===== src/rtl/uart_tx_fifo_drain_if.sv =====
// -----------------------------------------------------------------------------
// uart_tx_fifo_drain_if
//
// Read-side connection between the 16-byte transmit FIFO and the UART
// transmitter that drains it. The FIFO read port is registered: data appears
// on fifo_data in the cycle after the FIFO samples fifo_rd_en high.
//
// Signals:
//   fifo_data   [7:0]  FIFO data_out (driven by the FIFO)
//   fifo_empty         FIFO empty flag (driven by the FIFO)
//   fifo_rd_en         one-cycle read strobe (driven by the transmitter)
//
// Modports:
//   master  - the transmitter (consumer that issues reads)
//   slave   - the FIFO (supplier of data and empty flag)
// -----------------------------------------------------------------------------
interface uart_tx_fifo_drain_if;
    logic [7:0] fifo_data;
    logic       fifo_empty;
    logic       fifo_rd_en;

    modport master (
        input  fifo_data,
        input  fifo_empty,
        output fifo_rd_en
    );

    modport slave (
        output fifo_data,
        output fifo_empty,
        input  fifo_rd_en
    );
endinterface


===== src/rtl/uart_tx_fifo_drain.sv =====
// -----------------------------------------------------------------------------
// uart_tx_fifo_drain
//
// UART transmitter placed directly downstream of the transmit FIFO. It pops
// one byte per frame through the FIFO's registered read port and serialises
// it: start bit, 8 data bits LSB first, optional parity bit, 1 or 2 stop
// bits. The bit-period counter is internal and reloads at every bit boundary.
//
// Parameters:
//   CLKS_PER_BIT  clk cycles per serial bit (4..65535)
//   PARITY        0 = none, 1 = even, 2 = odd
//   STOP_BITS     1 or 2
//
// Ports:
//   clk         system clock, all logic on posedge
//   rst         asynchronous, active-low reset
//   fifo        FIFO read port (master side: fifo_data, fifo_empty in,
//               fifo_rd_en out)
//   tx_en       1 = new frames may start; 0 = finish current frame, then idle
//   tx          serial line, idle high
//   busy        high from the read request through the last stop-bit cycle
//   frame_done  one-cycle pulse after the final stop bit completes
//
// All outputs come straight from flops; nothing combinational reaches them.
// -----------------------------------------------------------------------------
module uart_tx_fifo_drain #(
    parameter int CLKS_PER_BIT = 16,
    parameter int PARITY       = 0,
    parameter int STOP_BITS    = 1
) (
    input  logic                 clk,
    input  logic                 rst,
    uart_tx_fifo_drain_if.master fifo,
    input  logic                 tx_en,
    output logic                 tx,
    output logic                 busy,
    output logic                 frame_done
);

    localparam int CNT_W = $clog2(CLKS_PER_BIT);

    localparam logic [CNT_W-1:0] BIT_LAST  = CNT_W'(CLKS_PER_BIT - 1);
    localparam logic [CNT_W-1:0] CNT_ONE   = CNT_W'(1);
    localparam logic [2:0]       DATA_LAST = 3'd7;
    localparam logic [2:0]       STOP_LAST = 3'(STOP_BITS - 1);

    typedef enum logic [2:0] {
        ST_IDLE,
        ST_REQ,
        ST_LOAD,
        ST_START,
        ST_DATA,
        ST_PARITY,
        ST_STOP
    } state_t;

    state_t           state, state_nx;
    logic [CNT_W-1:0] baud_cnt, baud_cnt_nx;
    logic [2:0]       bit_idx, bit_idx_nx;
    logic [7:0]       shift_reg, shift_reg_nx;
    logic             par_bit, par_bit_nx;
    logic             tx_nx;
    logic             busy_nx;
    logic             rd_en_nx;
    logic             frame_done_nx;
    logic             bit_end;

    // Parity over the popped byte; the none case never reaches the line.
    function automatic logic parity_bit(input logic [7:0] b);
        case (PARITY)
            1:       return ^b;
            2:       return ~^b;
            default: return 1'b0;
        endcase
    endfunction

    // The baud counter counts down and reaches zero in the last cycle of
    // every bit, so each bit is held exactly CLKS_PER_BIT cycles.
    assign bit_end = (baud_cnt == '0);

    always_ff @(posedge clk or negedge rst) begin
        if (!rst) begin
            state           <= ST_IDLE;
            baud_cnt        <= '0;
            bit_idx         <= '0;
            shift_reg       <= '0;
            par_bit         <= 1'b0;
            tx              <= 1'b1;
            busy            <= 1'b0;
            frame_done      <= 1'b0;
            fifo.fifo_rd_en <= 1'b0;
        end else begin
            state           <= state_nx;
            baud_cnt        <= baud_cnt_nx;
            bit_idx         <= bit_idx_nx;
            shift_reg       <= shift_reg_nx;
            par_bit         <= par_bit_nx;
            tx              <= tx_nx;
            busy            <= busy_nx;
            frame_done      <= frame_done_nx;
            fifo.fifo_rd_en <= rd_en_nx;
        end
    end

    always_comb begin
        state_nx      = state;
        baud_cnt_nx   = baud_cnt;
        bit_idx_nx    = bit_idx;
        shift_reg_nx  = shift_reg;
        par_bit_nx    = par_bit;
        tx_nx         = tx;
        busy_nx       = busy;
        rd_en_nx      = 1'b0;
        frame_done_nx = 1'b0;

        case (state)
            ST_IDLE: begin
                tx_nx = 1'b1;
                // fifo_empty is only looked at here, so the FIFO's flag lag
                // after a pop can never cause a second read in one frame.
                if (tx_en && !fifo.fifo_empty) begin
                    state_nx = ST_REQ;
                    rd_en_nx = 1'b1;
                    busy_nx  = 1'b1;
                end
            end

            ST_REQ: begin
                // Strobe is high this cycle; the FIFO commits the pop at the
                // closing edge regardless of what its empty flag does now.
                state_nx = ST_LOAD;
            end

            ST_LOAD: begin
                shift_reg_nx = fifo.fifo_data;
                par_bit_nx   = parity_bit(fifo.fifo_data);
                tx_nx        = 1'b0;
                baud_cnt_nx  = BIT_LAST;
                state_nx     = ST_START;
            end

            ST_START: begin
                if (bit_end) begin
                    tx_nx       = shift_reg[0];
                    baud_cnt_nx = BIT_LAST;
                    bit_idx_nx  = '0;
                    state_nx    = ST_DATA;
                end else begin
                    baud_cnt_nx = baud_cnt - CNT_ONE;
                end
            end

            ST_DATA: begin
                if (bit_end) begin
                    baud_cnt_nx = BIT_LAST;
                    if (bit_idx == DATA_LAST) begin
                        bit_idx_nx = '0;
                        if (PARITY != 0) begin
                            tx_nx    = par_bit;
                            state_nx = ST_PARITY;
                        end else begin
                            tx_nx    = 1'b1;
                            state_nx = ST_STOP;
                        end
                    end else begin
                        // shift_reg[0] is the bit on the line; the next one
                        // sits in [1] and moves down as we shift.
                        tx_nx        = shift_reg[1];
                        shift_reg_nx = {1'b0, shift_reg[7:1]};
                        bit_idx_nx   = bit_idx + 3'd1;
                    end
                end else begin
                    baud_cnt_nx = baud_cnt - CNT_ONE;
                end
            end

            ST_PARITY: begin
                if (bit_end) begin
                    tx_nx       = 1'b1;
                    baud_cnt_nx = BIT_LAST;
                    bit_idx_nx  = '0;
                    state_nx    = ST_STOP;
                end else begin
                    baud_cnt_nx = baud_cnt - CNT_ONE;
                end
            end

            ST_STOP: begin
                tx_nx = 1'b1;
                if (bit_end) begin
                    // bit_idx counts stop bits so two stop bits reuse the
                    // same bit-period counter.
                    if (bit_idx == STOP_LAST) begin
                        busy_nx       = 1'b0;
                        frame_done_nx = 1'b1;
                        state_nx      = ST_IDLE;
                    end else begin
                        bit_idx_nx  = bit_idx + 3'd1;
                        baud_cnt_nx = BIT_LAST;
                    end
                end else begin
                    baud_cnt_nx = baud_cnt - CNT_ONE;
                end
            end

            default: begin
                state_nx = ST_IDLE;
                tx_nx    = 1'b1;
                busy_nx  = 1'b0;
            end
        endcase
    end

endmodule


===== src/flat_wrapper.sv =====
// flat-port wrapper written by rule: the top's interface ports become plain ports
module uart_tx_fifo_drain_flat 
#(
    parameter int CLKS_PER_BIT = 16,
    parameter int PARITY       = 0,
    parameter int STOP_BITS    = 1
)
  (clk, rst, tx_en, tx, busy, frame_done, fifo_fifo_data, fifo_fifo_empty, fifo_fifo_rd_en);
  uart_tx_fifo_drain_if fifo_i ();
  input  logic clk;
  input  logic rst;
  input  logic tx_en;
  output logic tx;
  output logic busy;
  output logic frame_done;
  input wire logic [$bits(fifo_i.fifo_data)-1:0] fifo_fifo_data;
  input wire logic [$bits(fifo_i.fifo_empty)-1:0] fifo_fifo_empty;
  output wire logic [$bits(fifo_i.fifo_rd_en)-1:0] fifo_fifo_rd_en;
  assign fifo_i.fifo_data = fifo_fifo_data;
  assign fifo_i.fifo_empty = fifo_fifo_empty;
  assign fifo_fifo_rd_en = fifo_i.fifo_rd_en;
  uart_tx_fifo_drain #(.CLKS_PER_BIT(CLKS_PER_BIT), .PARITY(PARITY), .STOP_BITS(STOP_BITS)) u_core (.clk(clk), .rst(rst), .fifo(fifo_i), .tx_en(tx_en), .tx(tx), .busy(busy), .frame_done(frame_done));
endmodule

===== config.mk =====
export PLATFORM = asap7
export DESIGN_NAME = uart_tx_fifo_drain_flat
export DESIGN_NICKNAME = d
export VERILOG_FILES = /design/src/rtl/uart_tx_fifo_drain_if.sv /design/src/rtl/uart_tx_fifo_drain.sv /design/src/flat_wrapper.sv
export SDC_FILE = /design/constraint.sdc
export NUM_CORES = 1
export LEC_CHECK = 0
export BUFFER_PORTS_ARGS = -buffer_cell BUFx2_ASAP7_75t_R
export CAP_MARGIN = 20
export CORE_UTILIZATION = 40
export CORNER = BC
export DETAILED_ROUTE_END_ITERATION = 6
export PLACE_DENSITY = 0.65
export REMOVE_ABC_BUFFERS = 1
export SLEW_MARGIN = 20
export SYNTH_ARGS = -nofsm -noshare
export SYNTH_HDL_FRONTEND = slang
export SYNTH_SLANG_ARGS = --single-unit

===== constraint.sdc =====
# times in ps, capacitances in fF
create_clock -name clk -period 430 [get_ports clk]
set_input_delay 86 -clock clk [delete_from_list [all_inputs] [get_ports clk]]
set_output_delay 86 -clock clk [all_outputs]
set_load 0.5 [all_outputs]

===== asap7_excerpts/config.mk =====
# Some lines of asap7/config.mk
# A value set with ?= is a default, which the design's own settings replace.
export DONT_USE_CELLS          = *x1p*_ASAP7* *xp*_ASAP7*
export DONT_USE_CELLS          += SDF* ICG*
export MIN_ROUTING_LAYER       ?= M2
export MIN_CLK_ROUTING_LAYER   ?= M4
export MAX_ROUTING_LAYER       ?= M7

===== asap7_excerpts/tech.lef =====
# Some lines of asap7/lef/asap7_tech_1x_201209.lef
LAYER M1
  TYPE ROUTING ;
  DIRECTION VERTICAL ;
  PITCH 0.036 ;
  WIDTH 0.018 ;
END M1
LAYER M2
  TYPE ROUTING ;
  DIRECTION HORIZONTAL ;
  WIDTH 0.018 ;
  PITCH 0.045 0.036 ;
END M2
LAYER M3
  TYPE ROUTING ;
  DIRECTION VERTICAL ;
  PITCH 0.036 ;
  WIDTH 0.018 ;
END M3
LAYER M4
  TYPE ROUTING ;
  DIRECTION HORIZONTAL ;
  PITCH 0.048 ;
  WIDTH 0.024 ;
END M4
LAYER M5
  TYPE ROUTING ;
  DIRECTION VERTICAL ;
  PITCH 0.048 ;
  WIDTH 0.024 ;
END M5
LAYER M6
  TYPE ROUTING ;
  DIRECTION HORIZONTAL ;
  PITCH 0.064 ;
  WIDTH 0.032 ;
END M6
LAYER M7
  TYPE ROUTING ;
  DIRECTION VERTICAL ;
  PITCH 0.064 ;
  WIDTH 0.032 ;
  TYPE ROUTING ;
  DIRECTION VERTICAL ;
END M7
# Some lines of asap7/lef/asap7sc7p5t_28_R_1x_220121a.lef
SITE asap7sc7p5t
  CLASS CORE ;
  SIZE 0.054 BY 0.270 ;
END asap7sc7p5t

===== asap7_excerpts/setRC.tcl =====
# Some lines of asap7/setRC.tcl
# kohm/um and fF/um, for estimates until the routed wires are extracted.
set_layer_rc -layer M2 -resistance 4.62311E-02 -capacitance 1.84542E-01
set_layer_rc -layer M3 -resistance 3.63251E-02 -capacitance 1.53955E-01
set_layer_rc -layer M4 -resistance 2.03083E-02 -capacitance 1.89434E-01
set_layer_rc -layer M5 -resistance 1.93005E-02 -capacitance 1.71593E-01
set_layer_rc -layer M6 -resistance 1.18619E-02 -capacitance 1.76146E-01
set_layer_rc -layer M7 -resistance 1.25311E-02 -capacitance 1.47030E-01
set_wire_rc -signal -resistance 3.23151E-02 -capacitance 1.73323E-01
set_wire_rc -clock -resistance 5.13971E-02 -capacitance 1.44549E-01

===== asap7_excerpts/cells.lib =====
/* Parts of the Liberty data used for synthesis and timing (excerpt, values as in the source).
   Cells: for some kinds of gate, the type with the most total area after synthesis of the first
   run. It also covers part of the worst setup path after layout of the first run. Some of that
   path's arcs have their delay table, with only the index points near the path's slews and loads.
   Where several tables fit an arc's edges, the slowest sets its delay; tables that set no delay on
   this path are left out. Further tables are examples, with their first few index points only. All
   files have the units and conditions of the first. Other cells, attributes and tables are omitted.
   */
/* asap7/lib/NLDM/asap7sc7p5t_AO_RVT_FF_nldm_211120.lib.gz */
library (asap7sc7p5t_AO_RVT_FF_nldm_211120) {
  delay_model : table_lookup;
  capacitive_load_unit (1,ff);
  leakage_power_unit : "1pW";
  time_unit : "1ps";
  voltage_unit : "1V";
  nom_temperature : 0;
  nom_voltage : 0.77;
  operating_conditions (PVT_0P77V_0C) {
    process : 1;
    temperature : 0;
    voltage : 0.77;
  }
  lu_table_template (delay_template_7x7_x1) {
    variable_1 : input_net_transition;
    variable_2 : total_output_net_capacitance;
  }
  cell (AO32x1_ASAP7_75t_R) {
    area : 0.11664;
    pin (Y) {
      direction : output;
      function : "(A1 * A2 * A3) + (B1 * B2)";
      timing () {
        related_pin : "B1";
        timing_sense : positive_unate;
        timing_type : combinational;
        when : "(A1 * A2 * !A3 * B2)";
        cell_rise (delay_template_7x7_x1) {
          index_1 ("40, 80, 160");
          index_2 ("0.72, 1.44");
          values ( \
            "25.0875, 27.9222", \
            "30.5432, 33.4858", \
            "37.4331, 40.6787" \
          );
        }
      }
    }
    pin (A1) {
      direction : input;
      capacitance : 0.555933;
    }
    pin (A2) {
      direction : input;
      capacitance : 0.469737;
    }
    pin (A3) {
      direction : input;
      capacitance : 0.517448;
    }
    pin (B1) {
      direction : input;
      capacitance : 0.485909;
    }
    pin (B2) {
      direction : input;
      capacitance : 0.443089;
    }
  }
  cell (AOI21x1_ASAP7_75t_R) {
    area : 0.11664;
    leakage_power () {
      value : 80.7926;
    }
    pin (Y) {
      direction : output;
      function : "(!A1 * !B) + (!A2 * !B)";
    }
    pin (A1) {
      direction : input;
      capacitance : 1.23979;
    }
    pin (A2) {
      direction : input;
      capacitance : 1.08977;
    }
    pin (B) {
      direction : input;
      capacitance : 1.24162;
    }
  }
}
/* asap7/lib/NLDM/asap7sc7p5t_INVBUF_RVT_FF_nldm_220122.lib.gz */
library (asap7sc7p5t_INVBUF_RVT_FF_nldm_211120) {
  lu_table_template (delay_template_7x7_x1) {
    variable_1 : input_net_transition;
    variable_2 : total_output_net_capacitance;
  }
  cell (INVx2_ASAP7_75t_R) {
    area : 0.05832;
    pin (Y) {
      direction : output;
      function : "!A";
      timing () {
        related_pin : "A";
        timing_sense : negative_unate;
        timing_type : combinational;
        cell_fall (delay_template_7x7_x1) {
          index_1 ("40, 80");
          index_2 ("2.88, 5.76, 11.52");
          values ( \
            "12.6278, 18.3764, 26.9845", \
            "15.9492, 23.5895, 35.3561" \
          );
        }
      }
    }
    pin (A) {
      direction : input;
      capacitance : 1.32045;
    }
  }
}
/* asap7/lib/NLDM/asap7sc7p5t_OA_RVT_FF_nldm_211120.lib.gz */
library (asap7sc7p5t_OA_RVT_FF_nldm_211120) {
  lu_table_template (delay_template_7x7_x1) {
    variable_1 : input_net_transition;
    variable_2 : total_output_net_capacitance;
  }
  cell (OA211x2_ASAP7_75t_R) {
    area : 0.11664;
    leakage_power () {
      value : 109.87;
    }
    pin (Y) {
      direction : output;
      function : "(A1 * B * C) + (A2 * B * C)";
    }
    pin (A1) {
      direction : input;
      capacitance : 0.541166;
    }
    pin (A2) {
      direction : input;
      capacitance : 0.570419;
    }
    pin (B) {
      direction : input;
      capacitance : 0.437017;
    }
    pin (C) {
      direction : input;
      capacitance : 0.447261;
    }
  }
  cell (OAI22x1_ASAP7_75t_R) {
    area : 0.1458;
    pin (Y) {
      direction : output;
      function : "(!A1 * !A2) + (!B1 * !B2)";
      timing () {
        related_pin : "A2";
        timing_sense : negative_unate;
        timing_type : combinational;
        when : "(!A1 * B1 * !B2)";
        cell_rise (delay_template_7x7_x1) {
          index_1 ("80, 160");
          index_2 ("5.76, 11.52, 23.04");
          values ( \
            "41.3655, 59.1375, 88.2907", \
            "54.5171, 77.4222, 113.722" \
          );
        }
      }
    }
    pin (A1) {
      direction : input;
      capacitance : 1.19764;
    }
    pin (A2) {
      direction : input;
      capacitance : 1.33519;
    }
    pin (B1) {
      direction : input;
      capacitance : 1.10439;
    }
    pin (B2) {
      direction : input;
      capacitance : 1.24926;
    }
  }
}
/* asap7/lib/NLDM/asap7sc7p5t_SIMPLE_RVT_FF_nldm_211120.lib.gz */
library (asap7sc7p5t_SIMPLE_RVT_FF_nldm_250407) {
  cell (NAND2x1_ASAP7_75t_R) {
    area : 0.08748;
    cell_leakage_power : 73.0228;
    leakage_power () {
      value : 73.0228;
    }
    pin (Y) {
      direction : output;
      function : "(!A) + (!B)";
    }
    pin (A) {
      direction : input;
      capacitance : 1.07898;
    }
    pin (B) {
      direction : input;
      capacitance : 1.08055;
    }
  }
}
/* asap7/lib/NLDM/asap7sc7p5t_SEQ_RVT_FF_nldm_220123.lib */
library (asap7sc7p5t_SEQ_RVT_FF_nldm_220123) {
  lu_table_template (delay_template_7x7) {
    variable_1 : input_net_transition;
    variable_2 : total_output_net_capacitance;
  }
  power_lut_template (passive_power_template_7x1) {
    variable_1 : input_transition_time;
  }
  cell (DFFASRHQNx1_ASAP7_75t_R) {
    area : 0.37908;
    leakage_power () {
      value : 190.671;
    }
    pin (QN) {
      direction : output;
      function : "IQN";
      timing () {
        related_pin : "CLK";
        timing_sense : non_unate;
        timing_type : rising_edge;
        cell_rise (delay_template_7x7) {
          index_1 ("20, 40, 80");
          index_2 ("2.88, 5.76, 11.52, 23.04");
          values ( \
            "50.5411, 60.2201, 76.7139, 107.432", \
            "54.4694, 64.1477, 80.6348, 111.372", \
            "59.6159, 69.2883, 85.7843, 116.456" \
          );
        }
      }
    }
    pin (CLK) {
      direction : input;
      capacitance : 0.503152;
      internal_power () {
        when : "(!D * !RESETN * !SETN * !QN)";
        rise_power (passive_power_template_7x1) {
          index_1 ("5, 10");
          values ( \
            "0.3345, 0.32966" \
          );
        }
      }
    }
    pin (D) {
      direction : input;
      capacitance : 0.623429;
    }
    pin (RESETN) {
      direction : input;
      capacitance : 0.802909;
    }
    pin (SETN) {
      direction : input;
      capacitance : 1.16446;
    }
    ff (IQN,IQNN) {
      clear : "!SETN";
      clocked_on : "CLK";
      next_state : "!D";
      preset : "!RESETN";
    }
  }
}

Yosys cells after proc, flatten, opt, wreduce, memory -nomap -nowiden
Index checks and enable logic that the tools add are counted.

Register bits after elaboration: 22. Logic and storage cells: 82. Output and inout bits: 4. Input bits: 12.

Bitwise operators: 2. Equal/unequal tests: 18. Reduce and logical (&&, ||, !) cells: 17. $add $sub $neg: 2. Mux-type cells: 35.

Operators with widths (number): two-way mux 3 bit (12); case mux 3 bit (7 select lines) (1); two-way mux 8 bit (2); != test 2 x 1 -> 1 bit (second input constant) (8); case mux 8 bit (2 select lines) (1); == test 3 bit (second input constant) (4); two-way mux 1 bit (12); two-way mux 4 bit (3); case mux 4 bit (3 select lines) (1); case mux 3 bit (3 select lines) (1); AND reduction 4 bit (2); AND reduction 7 bit (1); == test 3 x 2 -> 1 bit (second input constant) (2); zero test 3 bit (2); nonzero test 3 bit (2); case mux 1 bit (5 select lines) (1); AND reduction 5 bit (1); OR reduction 5 bit (1); zero test 4 bit (1); != test 2 bit (second input constant) (2); subtractor 4 x 1 -> 4 bit (second input constant) (1); adder 3 x 1 -> 3 bit (second input constant) (1); == test 3 x 1 -> 1 bit (second input constant) (1); != test 3 bit (second input constant) (1); 9 further kinds (10).

Logic depth before layout (Yosys ltp)
Gate-level depths: netlist of the first run.

Depth after elaboration: 4. Depth in mapped cells: 7. Mapped depth without buffers: 5.

Least setup slack after synthesis of the first run
No wires, ideal clock.

Path type: input to register. Start: in fifo_fifo_empty. End: reg u_core.state[1]. Stages: 5. Library setup time: 14.7 ps. Buffers on the path: 0. Required time: 415.3 ps. Data arrival time: 162.2 ps. Path slack: 253.2 ps. Path through: INVx1 AND2x2 OA33x2 AND3x1 XNOR2x2.

Word-level cells in the longest chain between the ends: 4.

Ends and longest elaborated chain: start, declared (line flat_wrapper.sv:17) `input wire logic [$bits(fifo_i.fifo_empty)-1:0] fifo_fifo_empty;`; zero test 1 bit (line uart_tx_fifo_drain.sv:121) `if (tx_en && !fifo.fifo_empty) begin`; logical AND 1 bit (line uart_tx_fifo_drain.sv:121); != test 2 x 1 -> 1 bit (no source line); AND reduction 7 bit (no source line); end signal, assigned (line uart_tx_fifo_drain.sv:93) `state <= state_nx;`; end, declared (line uart_tx_fifo_drain.sv:57) `state_t state, state_nx;`.

Every way passes these cells. A chain may end at the register's enable or synchronous reset.

Final worst setup path of the first run
Start: reg u_core.state[1]. End: reg u_core.shift_reg[7].

Word-level cells in the longest chain between the ends: 3. Elaborated cells on any way between the ends: 7. Those cells by class: 4 x eq/ne; 1 x mux; 2 x reduce/logical.

Ends and longest elaborated chain: == test 3 bit or == test 3 x 2 -> 1 bit (tied branches) (line uart_tx_fifo_drain.sv:116) `case (state)`; != test 2 x 1 -> 1 bit (no source line) (tied with other cells); AND reduction 3 bit (no source line); end signal, assigned (line uart_tx_fifo_drain.sv:96) `shift_reg <= shift_reg_nx;`; end, declared (line uart_tx_fifo_drain.sv:60) `logic [7:0] shift_reg, shift_reg_nx;`.

Several ways; a longest one is shown, not always the timed one.

Use of the excerpt's cells after synthesis of the first run
Cells by type: DFFASRHQNx1 (number 22, area 8.340 µm²); AOI21x1 (number 11, area 1.283 µm²); NAND2x1 (number 13, area 1.137 µm²); OA211x2 (number 8, area 0.933 µm²); OAI22x1 (number 1, area 0.146 µm²); AO32x1 (number 1, area 0.117 µm²); INVx2 (number 1, area 0.058 µm²); types not in the excerpt (29) (number 80, area 8.106 µm²); total (number 137, area 20.120 µm²).

Worst setup path after layout of the first run, arc by arc
With extracted wires. A load is pins plus wire; the timer also models wire resistance, so a delay can differ from the table's value at that load.

Path type: register to register. Launch clock arrival: 35.1 ps.

Arc by arc: DFFASRHQNx1 (pins CLK to QN, transitions rise to rise, input wire delay 0.0 ps, input slew 28.9 ps, fanout 11, load capacitance 10.32 fF, arc delay 74.6 ps); INVx2 (pins A to Y, transitions rise to fall, input wire delay 0.8 ps, input slew 72.8 ps, fanout 11, load capacitance 8.38 fF, arc delay 27.4 ps); OR3x1 (pins C to Y, transitions fall to fall, input wire delay 0.7 ps, input slew 38.5 ps, fanout 16, load capacitance 15.01 fF, arc delay 59.1 ps); OAI22x1 (pins A2 to Y, transitions fall to rise, input wire delay 1.2 ps, input slew 84.4 ps, fanout 8, load capacitance 9.09 fF, arc delay 52.0 ps); AO32x1 (pins B1 to Y, transitions rise to rise, input wire delay 0.4 ps, input slew 75.2 ps, fanout 1, load capacitance 0.68 fF, arc delay 29.7 ps).

Data arrival time: 281.1 ps. Required time: 455.4 ps. Path slack: 174.3 ps.

==> impl_metrics.tcl, run 1 <==
set metrics [dict create \
    synthXorXnorAreaFrac_pct 1.59 \
    rows 25 \
    ir_drop_mv 1.09 \
    timing.rr.start "u_core.state[1]" \
    nets 183 \
    synth_compound_area_share_pct 25.5 \
    synth-main-ff-cell "DFFASRHQNx1" \
    ys_types 36 \
    cts_num_sinks 22 \
    areaGrowthSynthToFinish_pct 13.6 \
    vias 1307 \
    grt_max_degree 23 \
    clockBufferDepth 2 \
    whs_endpoint "u_core.shift_reg[0]" \
    status "finished, final reports clean" \
    hold_viol_final 0 \
    cts_buffers 3 \
    hpwlAfterDp_um 231 \
    r2r_cells 4 \
    postPlaceCellArea_um2 22.6 \
    start_util_pct 42.5 \
    worstPathRequired_ps 455 \
    rsz0062_at_grt "no" \
    hp-start "u_core.shift_reg[0]" \
    via_per_inst 5.94 \
    cts_hold_buf 0 \
    htreeDepth 1 \
    synth_seq_cells 22 \
    clkLatencyLatePin_ps 36 \
    crit_slowest_cell "DFFASRHQNx1" \
    gr-total-overflow 0 \
    antenna_cells 0 \
    coreArea_um2 47.4 \
    avgRoutedWirePerCell_um 1.39 \
    critical_path.max_stage_delay_ps 75 \
    netlist_instances 137 \
    fmax_mhz 3910 \
    gp_congestion 0.494 \
    yosys.area_share.simple_pct 21.6 \
    seq_area_frac_synth_pct 41.4 \
    dieArea_um2 82.7 \
    fp.dieH_um 9.09 \
    postCtsResizedCells 0 \
    power.leakage_nw 12.9 \
    timing.final.crit_share_pct 59.5 \
    cap_viol_max_count 0 \
    setup_violations 0 \
    cp-start-kind "flop" \
    yosys-top-cells-count "22 x DFFASRHQNx1, 13 x NAND2x1, 11 x AOI21x1" \
    ant_nets 0 \
    drive_above_1_share_pct 32.4 \
    first_global_vias 1194 \
    io_pins 16 \
    drt-initial-drc-count 33 \
    setup_tns_ps 0 \
    path_clk_slew_ps 29 \
    async_flop_share_pct 100 \
    port_buffers 15 \
    path_buf_inv 1 \
    critical_path_class "flop to flop" \
    fp.dieW_um 9.09 \
    relSlewSlack_pct 69.6 \
    grt_pass1_wl_um 508 \
    ff2ff_setup_slack_ps 174 \
    synth_area_leaders "DFFASRHQNx1 41%, AOI21x1 6.4%, NAND2x1 5.7%" \
    postCtsSetupRepairBufs 0 \
    end_kind "flop" \
    worstHoldPathType "flop to flop" \
    synthAdderAreaFrac_pct 0.652 \
    tritoncts "done" \
    first_pass_iters 3 \
    synth_warnings 1 \
    synth_area_um2 20.1 \
    drc_errors 0 \
    cp_top_family "compound AO/OA/AOI/OAI gates" \
    track_usage_pct 4.89 \
    worst_pin_slew_ps 97.3 \
    yosysTopAreaCellShare_pct 41.4 \
    fin_skew_ps 3.38 \
    powerDensity_nw_per_um2 4370 \
    fin_crit_ps 256 \
    yosysMostFrequentCell "DFFASRHQNx1" \
    wl_um 305 \
    slew_violations 0 \
    critPathMaxFanout 16 \
    min_path_cells 1 \
    cts-root-buf "BUFx2" \
    cp_data_arrival_time_ps 281 \
    fin_area_um2 22.9 \
    syn_avg_cell_area_um2 0.147 \
    fillCellCount 262 \
    largest_reg_flops 8 \
    synth_comb_area_leader "compound AO/OA/AOI/OAI gates" \
    path_cells "INVx2 -> OR3x1 -> OAI22x1 -> AO32x1" \
    rr_endpoint "u_core.shift_reg[7]" \
    yosys.area.top_type "DFFASRHQNx1" \
]
power by group:
part / leakage [nW] / total (W) / switching, W / internal (W)
logic: 10.2 / 0.00000820 / 0.00000495 / 0.00000324
registers: 2.52 / 0.0000563 / 0.00000105 / 0.0000552
clock network: 0.179 / 0.0000354 / 0.0000245 / 0.0000109
final cells by class:
type | instances | area, um2 | area share (%)
Sequential cell | 22 | 8.34 | 36.5
Multi-Input combinational cell | 93 | 9.93 | 43.4
Inverter | 14 | 0.787 | 3.44
Tie cell | 22 | 0.962 | 4.21
Tap cell | 50 | 1.46 | 6.38
Clock buffer | 3 | 0.219 | 0.957
Timing Repair Buffer | 15 | 1.09 | 4.78
Clock inverter | 1 | 0.0729 | 0.319
layer usage:
metal  track usage [%]  wire (um)
M2                11.3        127
M3                9.25        150
M4                1.91         22
M5                1.46          5
M6                   0          0
M7                   0          0
through the flow:
stage                     utilization, %  power [W]  cells  setup slack, ps  hold slack (ps)
final                               48.2  0.0000999    220              174             39.4
after global routing                48.2   0.000104    220              163             40.7
after CTS                           48.2   0.000101    220              173             39.8
after detailed placement            47.6  0.0000663    216              175             39.1
after global placement              47.6  0.0000662    216              180             38.3
after floorplan                        -  0.0000618    151              195             37.0
worst max path at each step:
stage | from | endpoint | depth (start not counted)
floorplan | u_core.state[1] | u_core.shift_reg[7] | 4
global placement | u_core.state[1] | u_core.shift_reg[7] | 4
detailed placement | u_core.state[1] | u_core.shift_reg[7] | 4
CTS | u_core.state[1] | u_core.shift_reg[7] | 4
global route | u_core.state[1] | u_core.shift_reg[7] | 4
finish | u_core.state[1] | u_core.shift_reg[7] | 4
logic make-up (layout without fill, tap and decap cells):
kind of cell	Yosys count	in the layout
other	1	22
AND/OR/NAND/NOR	45	45
buffers and inverters	21	33
AO/OA/AOI/OAI	45	45
XOR/XNOR	2	2
flip-flops	22	22
adder cells (fa/ha/maj)	1	1
cells in the final DEF (no fill, tap or decap), drive strengths merged:
master     instances
AND4               4
DFFASRHQN         22
AO21              12
OAI22              1
AO32               1
AOI22              3
OAI21              3
AOI211             1
OR3                4
OA22               1
XOR2               1
AOI21             11
OA211              8
OA33               1
TIEHI             22
AND2               7
OA21               3
BUF               18
OR2                3
INV               15
NAND2             13
NOR2               6
XNOR2              1
OR4                3
MAJ                1
AND3               5
(Power assumes the default switching activity.)
==> run 2, diff against run 1 <==
- clock period: 430 -> 248 ps (I/O delays scaled with it)
==> impl_metrics.tcl, run 2 (synthesis results as in run 1) <==
set metrics [dict create \
    wl_m3_um 157 \
    grt_max_degree 23 \
    path_clk_slew_ps 29 \
    rsz0062_at_grt "no" \
    setup_violations 0 \
    top_layer_used "M5" \
    worst_pin_slew_ps 73.4 \
    fin_ws_ps 43.6 \
    dr_wl_m4_um 26 \
    worstPathRequired_ps 270 \
    clkLatencyLatePin_ps 36 \
    end_kind "flop" \
    fin_skew_ps 3.62 \
    timing.final.crit_share_pct 82.4 \
    wl_um 321 \
    rows 25 \
    preCtsSetupSlack_ps 50.5 \
    layout.cells.non_filler 223 \
    relSlewSlack_pct 77.1 \
    worstHoldPathType "input port to async pin" \
    cp_top_family "flip-flops" \
    first_pass_iters 2 \
    hpwlAfterDp_um 245 \
    dp.cells 219 \
    power.leakage_nw 13.4 \
    cap_viol_max_count 0 \
    dieArea_um2 82.7 \
    cts-root-buf "BUFx2" \
    crit_slowest_cell "DFFASRHQNx1" \
    port_buffers 15 \
    powerDensity_nw_per_um2 8100 \
    critical_path.max_stage_delay_ps 73 \
    setup_tns_ps 0 \
    largest_reg_flops 8 \
    cts_buffers 3 \
    fmax_mhz 4890 \
    postCtsResizedCells 0 \
    via_per_inst 6.01 \
    ant_nets 0 \
    cts_hold_buf 0 \
    areaGrowthSynthToFinish_pct 15.4 \
    fp.dieH_um 9.09 \
    avgRoutedWirePerCell_um 1.44 \
    drc_errors 0 \
    antenna_cells 0 \
    io_pins 16 \
    grt_pass1_wl_um 561 \
    postCtsSetupRepairBufs 0 \
    track_usage_pct 5.38 \
    start_util_pct 42.5 \
    critical_path_class "flop to flop" \
    cp-start-kind "flop" \
    clockBufferDepth 2 \
    cts_num_sinks 22 \
    gr-total-overflow 0 \
    vias 1340 \
    power.total_w 0.000188 \
    path_cells "INVx3 -> OR3x1 -> BUFx3 -> NAND2x1 -> OA211x2 -> AOI21x1" \
    fp.dieW_um 9.09 \
    layout_common_cells "22 x DFFASRHQNx1, 22 x TIEHIx1, 18 x BUFx2" \
    m2_length_um 132 \
    slew_violations 0 \
    critPathMaxFanout 14 \
    tritoncts "done" \
    drive_above_1_share_pct 33.5 \
    hold_viol_final 0 \
    first_global_vias 1312 \
    path_buf_inv 2 \
    nets 186 \
    cp_data_arrival_time_ps 227 \
    htreeDepth 1 \
    drt-initial-drc-count 16 \
    ir_drop_mv 1.90 \
    coreArea_um2 47.4 \
    gp_congestion 0.487 \
    fin_crit_ps 204 \
    status "finished, final reports clean" \
]
-- run 2: cell count changes in the layout (fill, tap and decap cells not counted), sizes merged --
cell	change
INV	-1
BUF	+4
-- run 2: area by class of cell --
cell class	instances	area, um2
multi-input cells	93	9.93
flip-flops and latches	22	8.34
tie cells	22	0.962
clock buffers	4	0.394
fillers	265	24.2
well taps	50	1.46
inverters	14	0.787
repair buffers	18	1.36
-- run 2: worst paths after layout --
check / startpoint / endpoint / slack (ps) / depth (start not counted)
worst max-delay path: u_core.state[0] / u_core.shift_reg[6] / 44 / 6
worst min-delay path: rst / u_core.bit_idx[1] / 19 / 1
worst max register to register: u_core.state[0] / u_core.shift_reg[6] / 44 / 6
worst min register to register: u_core.shift_reg[0] / u_core.shift_reg[0] / 40 / 1
max in group asynchronous: rst / u_core.tx / 195 / 1
min in group clk: fifo_fifo_data[7] / u_core.shift_reg[7] / 27 / 2
-- run 2: per-layer routing --
layer	vias up	track usage (%)
M1	526	-
M7	-	0
M2	758	12.5
M3	50	10.3
M5	0	1.62
M6	0	0
M4	6	1.81
-- run 2: stage by stage --
| step | utilization [%] | hold WS (ps) | cell area [um2] |
|---|---|---|---|
| after floorplan | - | 23.8 | 20.0 |
| after global placement | 48.2 | 38.5 | 22.8 |
| after detailed placement | 48.2 | 38.9 | 22.8 |
| after CTS | 49.0 | 19.1 | 23.2 |
| after global routing | 49.0 | 18.1 | 23.2 |
| final | 49.0 | 18.6 | 23.2 |
-- run 2: worst reg2reg max path, stage by stage (launching register included) --
cell and delay [ps]:
DFFASRHQNx1 73, INVx3 23, OR3x1 22, BUFx3 25, NAND2x1 10, OA211x2 28, AOI21x1 10
-- run 2: where the power goes --
part	switching, W	leakage [nW]	internal, W
Combinational	0.00000862	10.6	0.00000562
Clock	0.0000417	0.283	0.0000346
Sequential	0.00000188	2.52	0.0000957
Total	0.0000522	13.4	0.000136
==> run 3, diff against run 2 <==
- PLACE_DENSITY: 0.65 -> 0.67
- clock period: 248 -> 170 ps (I/O delays scaled with it)
==> impl_metrics.tcl, run 3 (synthesis results as in run 1) <==
set metrics [dict create \
    violations "negative setup slack" \
    io_pins 16 \
    clkLatencyLatePin_ps 36 \
    clockBufferDepth 2 \
    fmax_mhz 5590 \
    hpwlAfterDp_um 276 \
    grt_pass1_wl_um 592 \
    cp_data_arrival_time_ps 202 \
    dieArea_um2 82.7 \
    rsz0062_at_grt "yes" \
    worst_hold_slack_ps 3.77 \
    dp.cells 240 \
    critical_path.max_stage_delay_ps 56 \
    ant_nets 0 \
    cap_viol_max_count 0 \
    power.total_w 0.000255 \
    path_cells "BUFx6f -> INVx8 -> AND4x2 -> OA22x2 -> OA211x2 -> AOI21x1" \
    use_m2_pct 12.5 \
    cts_hold_buf 0 \
    critPathMaxFanout 7 \
    layout.cells.non_filler 246 \
    grtUsagem3_pct 11.5 \
    drc_errors 0 \
    first_pass_iters 2 \
    preCtsSetupSlack_ps -3.35 \
    timing.final.crit_share_pct 105 \
    postPlaceCellArea_um2 24.8 \
    setup_violations 11 \
    largest_reg_flops 8 \
    wl_um 346 \
    status "complete, but fails checks" \
    avgRoutedWirePerCell_um 1.41 \
    drive_above_1_share_pct 41.3 \
    grt_max_degree 23 \
    rows 25 \
    fin_ws_ps -8.91 \
    tritoncts "done" \
    layout_common_cells "22 x DFFASRHQNx1, 22 x TIEHIx1, 20 x BUFx3" \
    multi_input_area_um2 9.93 \
    ir_drop_mv 2.92 \
    cts_buffers 3 \
    cts-root-buf "BUFx2" \
    busiest_layer "M2" \
    areaGrowthSynthToFinish_pct 26.5 \
    start_util_pct 42.5 \
    fillCellCount 250 \
    fin_crit_ps 179 \
    drt-initial-drc-count 38 \
    vias 1464 \
    worstHoldPathType "input port to async pin" \
    regArea_um2 8.34 \
    port_buffers 15 \
    hold_viol_final 0 \
    slew_violations 0 \
    via_per_inst 5.95 \
    power.leakage_nw 16.8 \
    worst_pin_slew_ps 73.5 \
    end_kind "flop" \
    fp.dieH_um 9.09 \
    crit_slowest_cell "DFFASRHQNx1" \
    fin_skew_ps 3.74 \
    nets 209 \
    cp_top_family "compound AO/OA/AOI/OAI gates" \
    htreeDepth 1 \
    fp.dieW_um 9.09 \
    worstPathRequired_ps 193 \
    gr-total-overflow 0 \
    cp-start-kind "flop" \
    antenna_cells 0 \
    gp_congestion 0.513 \
    path_buf_inv 2 \
    critical_path_class "flop to flop" \
    cts_num_sinks 22 \
    path_clk_slew_ps 30 \
    coreArea_um2 47.4 \
    fin_area_um2 25.5 \
    powerDensity_nw_per_um2 10000 \
    grt_use_m4_pct 1.86 \
    relSlewSlack_pct 77.0 \
    first_global_vias 1395 \
    track_usage_pct 5.69 \
]
run 3: cell count changes in the layout (fill, tap and decap cells not counted):
cell | previous run | this run
INVx3 | 2 | 3
BUFx3 | 3 | 20
BUFx8 | 1 | 0
BUFx5 | 0 | 1
BUFx6f | 0 | 5
run 3: area by class of cell:
class                   instances  area share [%]
tie cells                      22            3.78
inverters                      14            3.09
clock buffers                   3           0.859
well taps                      50            5.73
flip-flops and latches         22            32.8
repair buffers                 41            14.5
clock inverters                 1           0.286
multi-input cells              93            39.0
run 3: routing by layer:
| layer | vias up | routed length, um |
|---|---|---|
| M1 | 572 | - |
| M2 | 824 | 132 |
| M3 | 61 | 179 |
| M4 | 7 | 28 |
| M5 | 0 | 6 |
| M6 | 0 | 0 |
| M7 | - | 0 |
run 3: per-stage QoR:
step,util (%),setup TNS [ps]
floorplan,-,-635
global placement,52.4,-13.7
detailed placement,52.4,-21.7
CTS,53.5,-60.0
global route,53.7,-126
finish,53.7,-69.9
run 3: timing repair:
action                                  CTS  global route
setup buffers                             2             0
gates resized for setup                   2             4
endpoints found under the setup margin   12            16
pin swaps                                 1             4
run 3: path summary, 6_finish.rpt:
check	startpoint	endpoint	slack, ps	cells past startpoint
setup / recovery	u_core.state[2]	u_core.shift_reg[3]	-9	6
hold / removal	rst	u_core.bit_idx[2]	4	1
setup reg to reg	u_core.state[2]	u_core.shift_reg[3]	-9	6
hold reg to reg	u_core.shift_reg[0]	u_core.shift_reg[0]	39	1
max in group asynchronous	rst	u_core.tx	132	1
min in group clk	fifo_fifo_data[7]	u_core.shift_reg[7]	10	2
run 3: where the power goes:
group / internal (W) / total [W] / switching (W)
clock network: 0.0000276 / 0.0000915 / 0.0000639
logic: 0.00000820 / 0.0000207 / 0.0000125
registers: 0.000140 / 0.000142 / 0.00000271
total: 0.000175 / 0.000255 / 0.0000791
